**src/rtl/uart_pkg.sv**
```systemverilog
// Shared types for the UART transmitter: parity modes and transmit FSM states.
package uart_pkg;

  typedef enum logic [2:0] {
    NONE  = 3'd0,
    EVEN  = 3'd1,
    ODD   = 3'd2,
    MARK  = 3'd3,
    SPACE = 3'd4
  } parity_t;

  typedef enum logic [2:0] {
    IDLE   = 3'd0,
    START  = 3'd1,
    DATA   = 3'd2,
    PARITY = 3'd3,
    STOP1  = 3'd4,
    STOP2  = 3'd5
  } tx_state_t;

  // Codes 5..7 are reserved and behave like NONE, so only 1..4 add a parity bit.
  function automatic logic parity_enabled(input logic [2:0] mode);
    return (mode >= 3'd1) && (mode <= 3'd4);
  endfunction

endpackage

```
**src/rtl/sync_fifo.sv**
```systemverilog
// Synchronous FIFO with show-ahead read data, registered level and full/empty flags.
module sync_fifo #(
  parameter int WIDTH = 8,
  parameter int DEPTH = 4
) (
  input  logic                           clk,
  input  logic                           rst,
  input  logic                           push,
  input  logic [WIDTH-1:0]               wr_data,
  input  logic                           pop,
  output logic [WIDTH-1:0]               rd_data,
  output logic                           full,
  output logic                           empty,
  output logic [$clog2(DEPTH+1)-1:0]     level
);

  localparam int AW    = (DEPTH > 1) ? $clog2(DEPTH) : 1;
  localparam int LVL_W = $clog2(DEPTH+1);

  logic [WIDTH-1:0] mem [DEPTH];
  logic [AW-1:0]    wr_ptr;
  logic [AW-1:0]    rd_ptr;
  logic             do_push;
  logic             do_pop;

  // A full FIFO refuses a push even if the head leaves in the same cycle.
  always_comb begin
    full    = (level == LVL_W'(DEPTH));
    empty   = (level == '0);
    do_push = push && !full;
    do_pop  = pop && !empty;
    rd_data = mem[rd_ptr];
  end

  // Pointer and occupancy bookkeeping; DEPTH is a power of two so pointers wrap naturally.
  always_ff @(posedge clk) begin
    if (rst) begin
      wr_ptr <= '0;
      rd_ptr <= '0;
      level  <= '0;
    end else begin
      if (do_push) wr_ptr <= wr_ptr + AW'(1);
      if (do_pop)  rd_ptr <= rd_ptr + AW'(1);
      level <= level + LVL_W'(do_push) - LVL_W'(do_pop);
    end
  end

  // Storage array write port.
  always_ff @(posedge clk) begin
    if (do_push) mem[wr_ptr] <= wr_data;
  end

endmodule

```
**src/rtl/uart_tx_fifo.sv**
```systemverilog
// UART transmitter fed by a small FIFO; framing and baud rate are latched per frame.
module uart_tx_fifo
  import uart_pkg::*;
#(
  parameter int DATA_BITS = 8,
  parameter int DEPTH     = 4,
  parameter int DIV_W     = 16
) (
  input  logic                         clk,
  input  logic                         rst,
  input  logic [DIV_W-1:0]             cfg_baud_div,
  input  parity_t                      cfg_parity,
  input  logic                         cfg_stop2,
  input  logic [DATA_BITS-1:0]         s_data,
  input  logic                         s_valid,
  output logic                         s_ready,
  output logic                         tx_busy,
  output logic                         txd,
  output logic [$clog2(DEPTH+1)-1:0]   fifo_level
);

  localparam int CNT_W = $clog2(DATA_BITS+1);

  logic                 fifo_full;
  logic                 fifo_empty;
  logic [DATA_BITS-1:0] head;
  logic                 start_frame;

  tx_state_t            state;
  logic [DIV_W-1:0]     baud_cnt;
  logic [CNT_W-1:0]     bit_cnt;

  logic [DATA_BITS-1:0] shreg;
  logic                 par_bit;
  logic                 par_en;
  logic                 stop2_lat;
  logic [DIV_W-1:0]     bit_div;

  logic [DIV_W-1:0]     div_eff;
  logic                 bit_end;
  logic                 last_stop;

  function automatic logic parity_value(input logic [2:0] mode,
                                        input logic [DATA_BITS-1:0] word);
    case (mode)
      3'd1:    return ^word;
      3'd2:    return ~^word;
      3'd3:    return 1'b1;
      default: return 1'b0;
    endcase
  endfunction

  sync_fifo #(
    .WIDTH (DATA_BITS),
    .DEPTH (DEPTH)
  ) u_fifo (
    .clk     (clk),
    .rst     (rst),
    .push    (s_valid),
    .wr_data (s_data),
    .pop     (start_frame),
    .rd_data (head),
    .full    (fifo_full),
    .empty   (fifo_empty),
    .level   (fifo_level)
  );

  // A frame starts from IDLE or straight out of the last stop bit, so queued words run back-to-back.
  always_comb begin
    s_ready     = !fifo_full;
    div_eff     = (cfg_baud_div == '0) ? DIV_W'(1) : cfg_baud_div;
    bit_end     = (baud_cnt == '0);
    last_stop   = bit_end && (((state == STOP1) && !stop2_lat) || (state == STOP2));
    start_frame = !fifo_empty && ((state == IDLE) || last_stop);
  end

  // Transmit FSM: baud count-down, bit sequencing and the registered line/busy outputs.
  always_ff @(posedge clk) begin
    if (rst) begin
      state    <= IDLE;
      txd      <= 1'b1;
      tx_busy  <= 1'b0;
      baud_cnt <= '0;
      bit_cnt  <= '0;
    end else if (start_frame) begin
      state    <= START;
      txd      <= 1'b0;
      tx_busy  <= 1'b1;
      baud_cnt <= div_eff;
      bit_cnt  <= '0;
    end else if (state != IDLE) begin
      if (!bit_end) begin
        baud_cnt <= baud_cnt - DIV_W'(1);
      end else begin
        baud_cnt <= bit_div;
        case (state)
          START: begin
            txd     <= shreg[0];
            bit_cnt <= CNT_W'(1);
            state   <= DATA;
          end
          DATA: begin
            if (bit_cnt == CNT_W'(DATA_BITS)) begin
              if (par_en) begin
                txd   <= par_bit;
                state <= PARITY;
              end else begin
                txd   <= 1'b1;
                state <= STOP1;
              end
            end else begin
              txd     <= shreg[0];
              bit_cnt <= bit_cnt + CNT_W'(1);
            end
          end
          PARITY: begin
            txd   <= 1'b1;
            state <= STOP1;
          end
          STOP1: begin
            if (stop2_lat) begin
              state <= STOP2;
            end else begin
              state   <= IDLE;
              tx_busy <= 1'b0;
            end
          end
          default: begin
            state   <= IDLE;
            tx_busy <= 1'b0;
          end
        endcase
      end
    end
  end

  // Frame registers: word and framing captured at frame start, word shifted out LSB first.
  always_ff @(posedge clk) begin
    if (start_frame) begin
      shreg     <= head;
      par_bit   <= parity_value(cfg_parity, head);
      par_en    <= parity_enabled(cfg_parity);
      stop2_lat <= cfg_stop2;
      bit_div   <= div_eff;
    end else if (bit_end && ((state == START) || (state == DATA))) begin
      shreg <= shreg >> 1;
    end
  end

endmodule

```
**config.mk**
```make
export PLATFORM = asap7
export DESIGN_NAME = uart_tx_fifo
export DESIGN_NICKNAME = d
export VERILOG_FILES = /design/src/rtl/uart_pkg.sv /design/src/rtl/sync_fifo.sv /design/src/rtl/uart_tx_fifo.sv
export SDC_FILE = /design/constraint.sdc
export NUM_CORES = 1
export LEC_CHECK = 0
export BUFFER_PORTS_ARGS = -buffer_cell BUFx2_ASAP7_75t_R
export CELL_PAD_IN_SITES_DETAIL_PLACEMENT = 1
export CELL_PAD_IN_SITES_GLOBAL_PLACEMENT = 1
export CORE_MARGIN = 1
export CORE_UTILIZATION = 45
export CORNER = BC
export DETAILED_ROUTE_END_ITERATION = 12
export PLACE_DENSITY_LB_ADDON = 0.1
export SLEW_MARGIN = 25
export SYNTH_ARGS = -nofsm -noshare
export SYNTH_HDL_FRONTEND = slang
export SYNTH_SLANG_ARGS = --single-unit
```
**constraint.sdc**
```tcl
# times in ps, capacitances in fF
create_clock -name clk -period 750 [get_ports clk]
set_input_delay 75 -clock clk [delete_from_list [all_inputs] [get_ports clk]]
set_output_delay 75 -clock clk [all_outputs]
set_load 1 [all_outputs]
```
==> results of run 1 <==
[power breakdown]
group | switching (mW) | internal (mW)
logic | 0.326 | 0.364
clock network | 0.0683 | 0.0380
registers | 0.0936 | 0.346
total | 0.488 | 0.748
[final timing paths]
check	depth (start not counted)	to	slack (ps)	start
hold reg to reg	1	bit_div[8]	35	bit_div[8]
setup / recovery	7	par_bit	389	flip-flop
hold / removal	1	bit_div[8]	35	bit_div[8]
setup reg to reg	7	par_bit	389	flip-flop
[worst reg2reg max path: cells and delay by family (launching register included)]
family / cells / stage delay (ps)
compound gates: 5 / 150
buf+inv: 1 / 115
flops: 1 / 71
simple gates: 1 / 18
[layout by cell type, fill, tap and decap left out, drive strengths merged]
cell and instances:
DFFHQN 93, AO21 61, INV 48, BUF 47, NOR2 45, AND2 34
OA211 32, AND3 28, AO211 28, NAND2 28, OA21 24, AOI211 21
OR3 13, AND4 12, OAI21 11, AOI21 9, XNOR2 9, XOR2 8
OR2 7, AND5 5, OR4 4, OR5 3, AO221 3, AO32 3
AO22 2, AOI22 1, NOR3 1, OA33 1, OAI22 1, FA 1
[metal layers]
metal / up-vias / routed length, um / track usage [%]
M1: 2040 / - / -
M3: 155 / 807 / 18.2
M7: - / 0 / 0
M5: 0 / 32 / 1.85
M4: 31 / 76 / 2.43
M2: 2790 / 618 / 18.1
M6: 0 / 0 / 0
[flip-flops by register name, indices dropped and copies added (netlist names), 2 cells and up, named ones only]
register,cells
baud_cnt,16
shreg,8
state,3
u_fifo.rd_ptr,2
bit_div,16
bit_cnt,4
u_fifo.level,3
u_fifo.wr_ptr,2
u_fifo.mem,32
[logic make-up after synthesis]
group / Yosys count / share of synthesized area (%)
compound gates: 197 / 32.9
xor+xnor: 17 / 3.51
flops: 93 / 34.9
fa+ha+maj: 1 / 0.263
buf+inv: 81 / 6.64
simple gates: 180 / 21.9
[per-stage QoR]
stage               total power, mW  worst slack [ps]  std cells  cell area (um^2)  utilization, %
finish                         1.24               389        679              81.4            48.1
global route                   1.28               371        679              81.4            48.1
CTS                            1.24               385        679              81.4            48.1
detailed placement             1.14               385        663              79.9            47.2
global placement               1.13               390        663              79.9            47.2
floorplan                      1.09               471        569              77.8               -
[final cells by class]
cell class,count,area [um^2]
Fill cell,1079,87.9
Multi-Input combinational cell,395,45.5
Sequential cell,93,27.1
Tap cell,96,2.80
Timing Repair Buffer,36,2.62
Inverter,43,1.90
Clock buffer,11,1.11
Clock inverter,5,0.423
==> reports/results.ini, run 1 <==
[pwr]
pwr_density_cell_nw_per_um2 = 15200
peakVddDrop_mv = 2.63
power_leakage_nw = 46.3

[floorplanning]
rows = 48
fp.coreArea_um2 = 169
die_y_um = 15.1
fp.dieArea_um2 = 229
floorplan.die.width_um = 15.1
initial_utilization_pct = 45.9
boundaryPins = 37

[route]
route.antenna.remaining_nets = 0
post_drt_via_cell_ratio = 7.39
routed_length_per_instance_um = 2.26
routed_wl_um = 1540
first_pass_iters = 4
vias = 5016
detail_route.iter0.violations = 114
detail_route.drc_violations = 0

[setup_path]
path_buf_inv = 1
critical_path.slowest_cell = INVx1
timing.critical_path.max_delay_family = compound AO/OA/AOI/OAI gates
critical_path.max_fanout = 32
worst-endpoint-arrival_ps = 403
worstPathRequired_ps = 792
critical_path.endpoint_type = flip-flop
timing.critical_path.cells = INVx1 -> AOI211x1 -> OA211x2 -> AO211x2 -> AOI22x1 -> OR2x2 -> AO221x1
critPathLaunchType = flip-flop
criticalPathCategory = reg2reg
max_stage_delay_ps = 114

[cts]
postCtsSetupRepairBufs = 0
clock_tree_from_tritoncts = built
cts_inserted_buffers = 9
clk_path_buf_depth = 2
cts.root.buffer_cell = BUFx4
h-tree-depth = 3
worst_skew_pair.late_latency_ps = 50
resize_count_post_cts = 0
holdBufCountCts = 0
cts.sink_count = 93
clk_pin_slew_ps = 21

[synth]
syn_inst_count = 569
synth.net_count = 601
most_frequent_cells_after_synthesis = DFFHQNx1, AO21x1, NOR2x1, INVx1, AND2x2
ys_warn_count = 1
async_flop_share_pct = 0
syn_area_per_cell_um2 = 0.137
synth_most_common_cell = DFFHQNx1
synth.yosys.seq_area_share_pct = 34.9
yosysTopAreaCellShare_pct = 34.9
netlist_top_cells_area = DFFHQNx1, AO211x2, AO21x1, NOR2x1, OA211x2
yosys_most_used_dff = DFFHQNx1
post_synth_num_cell_types = 38
ys_ff_latch = 93
synth_top_cell_by_area = DFFHQNx1
syn_area_um2 = 77.8

[final_layout]
drive_above_1_share_pct = 35.0
area_growth_pct = 4.74
finish.net_count = 610
n_antenna_cell = 0

[sta]
finalSetupTns_ps = 0
fin_clk_skew_ps = 2.98
post-route-min-period_ps = 361
relSlewSlack_pct = 33.1
fmax_mhz = 2770
finalMaxSlewViolations = 0
report.final.setup_viol = 0
setup_repair_after_global_routing_missed_its_margin = false
timing.hold.ws_ps = 35.3
timing.final.hold_violations = 0
period_utilisation_layout_pct = 48.1
max_slew.worst_pin.slew_ps = 214

[worst_hold_path]
hp-class = reg2reg

[global_route]
groute.usage.overall_pct = 8.42
first_global_vias = 4928
grt_start_max_net_pins = 40
globalRoute.totalOverflow = 0
global_route_wire_length_before_repair_um = 2460

[status]
run_status = finished clean

[placement]
globalplace.congestion = 0.536
place.detailed.hpwl_um = 1130
io_buffer_count = 36

[run]
cap_viol_max_count = 0

(Power assumes the default switching activity.)
==> inputs of run 2 (changes only) <==
==> constraint.sdc (replaced) <==
# times in ps, capacitances in fF
create_clock -name clk -period 350 [get_ports clk]
set_input_delay 35 -clock clk [delete_from_list [all_inputs] [get_ports clk]]
set_output_delay 35 -clock clk [all_outputs]
set_load 1 [all_outputs]
==> reports/results.ini, run 2 (synthesized netlist as in run 1, its figures left out) <==
[status]
run_status = finished clean  ; unchanged

[cts]
postCtsSetupRepairBufs = 0  ; unchanged
clk_pin_slew_ps = 23  ; was 21 ps
clock_tree_from_tritoncts = built  ; unchanged
cts.sink_count = 93  ; unchanged
resize_count_post_cts = 0  ; unchanged
h-tree-depth = 3  ; unchanged
clk_path_buf_depth = 2  ; unchanged
cts_inserted_buffers = 9  ; unchanged
cts.root.buffer_cell = BUFx4  ; unchanged
worst_skew_pair.late_latency_ps = 51  ; was 50 ps

[sta]
period_utilisation_layout_pct = 82.9  ; was 48.1%
fmax_mhz = 3450  ; was 2770 MHz
timing.final.hold_violations = 0  ; unchanged
setup_repair_after_global_routing_missed_its_margin = false  ; unchanged
max_slew.worst_pin.slew_ps = 125  ; was 214 ps
report.final.setup_viol = 0  ; unchanged
fin_clk_skew_ps = 4.22  ; was 2.98 ps
post-route-min-period_ps = 290  ; was 361 ps
relSlewSlack_pct = 61.0  ; was 33.1%
postLayoutSetupSlackWorst_ps = 60.0  ; was 389 ps
finalSetupTns_ps = 0  ; unchanged
finalMaxSlewViolations = 0  ; unchanged

[placement]
post_place_cells = 670  ; was 663
io_buffer_count = 36  ; unchanged
place.detailed.hpwl_um = 1130  ; about the same
pre_cts_ws_ps = 59.6  ; was 385 ps
globalplace.congestion = 0.545  ; was 0.536

[route]
routed_wl_um = 1510  ; was 1540 um
post_drt_via_cell_ratio = 7.44  ; was 7.39
first_pass_iters = 4  ; unchanged
wl_m4_um = 96  ; was 76 um
vias = 5228  ; was 5016
detail_route.iter0.violations = 84  ; was 114
route.layer.m2.wl_um = 600  ; was 618 um
route.antenna.remaining_nets = 0  ; unchanged
route.m3.wl_um = 780  ; was 807 um
routed_length_per_instance_um = 2.15  ; was 2.26 um
detail_route.drc_violations = 0  ; unchanged

[setup_path]
critical_path.max_fanout = 7  ; was 32
crit_top_cell = XNOR2x2
critical_path.endpoint_type = flip-flop  ; unchanged
worstReg2RegStart = baud_cnt[0]
timing.critical_path.cells = AND4x2 -> AND4x1 -> AOI21x1 -> OR3x1 -> OA21x2 -> NOR2x1 -> FAx1 -> XNOR2x2 -> XNOR2x2 -> AND2x2  ; was INVx1 -> AOI211x1 -> OA211x2 -> AO211x2 -> AOI22x1 -> OR2x2 -> AO221x1
critPathLaunchType = flip-flop  ; unchanged
worstSetupStartpoint = baud_cnt[0]
max_stage_delay_ps = 59  ; was 114 ps
criticalPathCategory = reg2reg  ; unchanged
worst-endpoint-arrival_ps = 333  ; was 403 ps
path_buf_inv = 0  ; was 1
critical_path.slowest_cell = DFFHQNx1  ; was INVx1
worstPathRequired_ps = 393  ; was 792 ps
timing.critical_path.max_delay_family = simple AND/OR/NAND/NOR gates  ; was compound AO/OA/AOI/OAI gates

[global_route]
first_global_vias = 4947  ; was 4928
global_route_wire_length_before_repair_um = 2410  ; was 2460 um
groute.usage.overall_pct = 8.18  ; was 8.42%
globalRoute.totalOverflow = 0  ; unchanged
grt_start_max_net_pins = 40  ; unchanged

[final_layout]
finish.net_count = 635  ; was 610
n_antenna_cell = 0  ; unchanged
fin_cells = 703  ; was 679
area_growth_pct = 7.20  ; was 4.74%
final_common_cell = DFFHQNx1  ; unchanged
reg_top3 = u_fifo.mem: 32 flops, baud_cnt: 16 flops, bit_div: 16 flops  ; unchanged
fillCellCount = 1110  ; was 1079
fin_util_pct = 49.2  ; was 48.1%
largest_register_ffs = 32  ; unchanged
regMostFlops = u_fifo.mem  ; unchanged
drive_above_1_share_pct = 37.6  ; was 35.0%
layout_common_cells = DFFHQNx1, AO21x1, BUFx2  ; was DFFHQNx1, AO21x1, NOR2x1

[pwr]
pwr_density_cell_nw_per_um2 = 31900  ; was 15200 nW/um^2
power_leakage_nw = 47.9  ; was 46.3 nW
peakVddDrop_mv = 6.34  ; was 2.63 mV
total_power_mw = 2.66  ; was 1.24 mW

[floorplanning]
fp.dieArea_um2 = 229  ; unchanged
die_y_um = 15.1  ; unchanged
floorplan.die.width_um = 15.1  ; unchanged
initial_utilization_pct = 45.9  ; unchanged
boundaryPins = 37  ; unchanged
fp.coreArea_um2 = 169  ; unchanged
rows = 48  ; unchanged

[worst_hold_path]
hp-class = in2reg  ; was reg2reg
worst_hold_startpoint = cfg_baud_div[8]  ; was bit_div[8]

[run]
cap_viol_max_count = 0  ; unchanged

[run 2: layout make-up]
class / instances / area, um^2 / share of cell area [%]
clock buffers: 9 / 0.919 / 1.10
well taps: 96 / 2.80 / 3.36
clock inverters: 6 / 0.598 / 0.717
flip-flops and latches: 93 / 27.1 / 32.5
multi-input cells: 395 / 45.5 / 54.6
repair buffers: 61 / 4.55 / 5.46
inverters: 43 / 1.90 / 2.27
[run 2: tightest hold or removal path, stage by stage]
cell	delay [ps]
BUFx2	13
NAND2x1	13
OAI21x1	7
[run 2: per-layer routing]
layer	track usage, %	vias up	part of all wire (%)
M6	0	0	0
M7	0	-	0
M3	17.5	213	52
M4	2.42	37	6.4
M5	1.72	0	2.2
M1	-	2089	-
M2	17.9	2889	40
[run 2: timing repair]
| action | in CTS | in global routing |
|---|---|---|
| setup endpoints to repair | 0 | 0 |
| endpoints found under the hold margin | 41 | 1 |
| hold buffers | 17 | 1 |
[run 2: through the flow]
step | cell area, um^2 | hold WS (ps)
global placement | 80.5 | 34.8
global route | 83.4 | 2.71
floorplan | 77.8 | 33.9
finish | 83.4 | 4.75
CTS | 83.3 | 0.377
detailed placement | 80.5 | 35.0
[run 2: power breakdown]
group / internal (mW) / total, mW / switching, mW
sequential: 0.742 / 0.915 / 0.174
combinational: 0.791 / 1.51 / 0.721
clock: 0.0757 / 0.230 / 0.154
total: 1.61 / 2.66 / 1.05
[run 2: worst paths after layout]
check | to | slack [ps] | depth (start not counted)
max reg2reg | u_fifo.level[2] | 60 | 10
min reg2reg | bit_div[8] | 35 | 1
max | u_fifo.level[2] | 60 | 10
min | bit_div[8] | 5 | 3
==> inputs of run 3 (changes only) <==
==> constraint.sdc (replaced) <==
# times in ps, capacitances in fF
create_clock -name clk -period 260 [get_ports clk]
set_input_delay 26 -clock clk [delete_from_list [all_inputs] [get_ports clk]]
set_output_delay 26 -clock clk [all_outputs]
set_load 1 [all_outputs]
==> reports/results.ini, run 3 (synthesized netlist as in run 1, its figures left out) <==
[status]
run_status = finished clean  ; unchanged

[placement]
io_buffer_count = 36  ; unchanged
dpl_cell_area_um2 = 84.4  ; was 80.5 um^2
place.detailed.hpwl_um = 1230  ; was 1130 um
pre_cts_ws_ps = 10.8  ; was 59.6 ps
globalplace.congestion = 0.567  ; was 0.545

[final_layout]
regMostFlops = u_fifo.mem  ; unchanged
finish.net_count = 682  ; was 635
stdcell_area_um2 = 87.9  ; was 83.4 um^2
final_common_cell = DFFHQNx1  ; unchanged
n_antenna_cell = 0  ; unchanged
largest_register_ffs = 32  ; unchanged
reg_top3 = u_fifo.mem: 32 flops, baud_cnt: 16 flops, bit_div: 16 flops  ; unchanged
area_growth_pct = 13.0  ; was 7.20%
drive_above_1_share_pct = 42.3  ; was 37.6%
layout_common_cells = DFFHQNx1, BUFx2, AO21x1  ; was DFFHQNx1, AO21x1, BUFx2
fin_util_pct = 51.9  ; was 49.2%

[sta]
fin_clk_skew_ps = 5.31  ; was 4.22 ps
report.final.setup_viol = 0  ; unchanged
timing.final.hold_violations = 0  ; unchanged
max_slew.worst_pin.slew_ps = 106  ; was 125 ps
setup_repair_after_global_routing_missed_its_margin = false  ; unchanged
finalSetupTns_ps = 0  ; unchanged
post-route-min-period_ps = 251  ; was 290 ps
fmax_mhz = 3990  ; was 3450 MHz
period_utilisation_layout_pct = 96.4  ; was 82.9%
relSlewSlack_pct = 66.7  ; was 61.0%
finalMaxSlewViolations = 0  ; unchanged
postLayoutSetupSlackWorst_ps = 9.34  ; was 60.0 ps

[worst_hold_path]
hp-class = in2reg  ; unchanged
worst_hold_startpoint = cfg_baud_div[0]  ; was cfg_baud_div[8]

[run]
cap_viol_max_count = 0  ; unchanged

[setup_path]
critical_path.max_fanout = 3  ; was 7
worstSetupStartpoint = baud_cnt[1]  ; was baud_cnt[0]
worstReg2RegStart = baud_cnt[1]  ; was baud_cnt[0]
worst-endpoint-arrival_ps = 292  ; was 333 ps
criticalPathCategory = reg2reg  ; unchanged
critPathLaunchType = flip-flop  ; unchanged
setup.reg_to_reg.worst_slack_ps = 9  ; was 60 ps
critical_path.endpoint_type = flip-flop  ; unchanged
worstPathRequired_ps = 301  ; was 393 ps

[cts]
cts_inserted_buffers = 9  ; unchanged
clk_pin_slew_ps = 25  ; was 23 ps
h-tree-depth = 3  ; unchanged
clk_path_buf_depth = 2  ; unchanged
clock_tree_from_tritoncts = built  ; unchanged
cts.sink_count = 93  ; unchanged
cts.root.buffer_cell = BUFx4  ; unchanged
worst_skew_pair.late_latency_ps = 51  ; about the same

[pwr]
seqPwrFrac_pct = 31.4  ; was 34.4%
p_int_mw = 2.36  ; was 1.61 mW
power.net_switching_mw = 1.43  ; was 1.05 mW
peakVddDrop_mv = 7.60  ; was 6.34 mV
power_frac_comb_pct = 59.7  ; was 56.9%
pwr_density_cell_nw_per_um2 = 43100  ; was 31900 nW/um^2
clockPowerShare_pct = 8.9  ; was 8.7%
p_sw_share_pct = 37.8  ; was 39.5%
power_leakage_nw = 52.4  ; was 47.9 nW

[global_route]
grt_start_max_net_pins = 33  ; was 40
globalRoute.totalOverflow = 0  ; unchanged
global_route_wire_length_before_repair_um = 2600  ; was 2410 um
groute.usage.overall_pct = 8.88  ; was 8.18%
first_global_vias = 5359  ; was 4947

[floorplanning]
boundaryPins = 37  ; unchanged
fp.coreArea_um2 = 169  ; unchanged
fp.dieArea_um2 = 229  ; unchanged
floorplan.die.width_um = 15.1  ; unchanged
rows = 48  ; unchanged
die_y_um = 15.1  ; unchanged
initial_utilization_pct = 45.9  ; unchanged

[route]
route.antenna.remaining_nets = 0  ; unchanged
first_pass_iters = 6  ; was 4
route.m3.wl_um = 852  ; was 780 um
post_drt_via_cell_ratio = 7.20  ; was 7.44
route.layer.m2.wl_um = 654  ; was 600 um
routed_length_per_instance_um = 2.15  ; about the same
detail_route.drc_violations = 0  ; unchanged
routed_wl_um = 1620  ; was 1510 um
detail_route.iter0.violations = 140  ; was 84
vias = 5409  ; was 5228
wl_m4_um = 71  ; was 96 um

## run 3: cell types whose count changed in the layout (fill, tap and decap cells not counted), sizes merged
cell  previous run  this run
BUF             70       124
INV             49        43
## run 3: what timing repair did
item                      in CTS  in global routing
hold buffers                  24                  0
setup buffers                  0                  0
hold endpoints to repair      51                  0
resized for setup              0                  0
## run 3: critical path, cell delays in order, from the launching register on
cell and delay (ps):
DFFHQNx2 48, AND4x2 28, AND4x1 30, AOI21x1 11
OR3x1 24, OA21x2 16, NOR2x1 10, FAx1 15
XNOR2x2 25, XNOR2x2 20, AND2x2 14
## run 3: layout make-up
type,count,area [um^2]
sequential,93,27.1
fill,1134,81.5
multi-input combinational,395,45.5
clock buffer,16,1.75
tap,96,2.80
inverter,43,1.90
timing repair buffer,108,8.81
## run 3: metal layers
metal  vias to the layer above  global-route usage (%)  share of wire (%)
M7                           -                       0                  0
M6                           0                       0                  0
M5                           0                    2.30                2.2
M4                          38                    1.57                4.4
M3                         173                    19.7                 53
M2                        3014                    19.1                 40
M1                        2184                       -                  -
## run 3: power groups by stage
stage / sequential (mW) / combinational (mW) / clock, mW
after floorplan: 1.21 / 1.94 / 0
after global placement: 1.21 / 2.23 / 0
after detailed placement: 1.22 / 2.26 / 0
after CTS: 1.19 / 2.27 / 0.342
after global routing: 1.21 / 2.36 / 0.356
final: 1.19 / 2.26 / 0.336
## run 3: final timing paths
path / cells after the start / to
hold / removal: 4 / bit_div[0]
hold reg to reg: 1 / bit_div[5]
setup reg to reg: 10 / u_fifo.level[2]
setup / recovery: 10 / u_fifo.level[2]
## run 3: through the flow
step           instances  total power, mW  hold slack (ps)
2_1_floorplan        569             3.15             27.9
3_3_place_gp         711             3.44             34.5
3_5_place_dp         711             3.47             35.0
4_1_cts              751             3.81            0.707
5_1_grt              751             3.93             1.09
6_report             751             3.79           0.0672
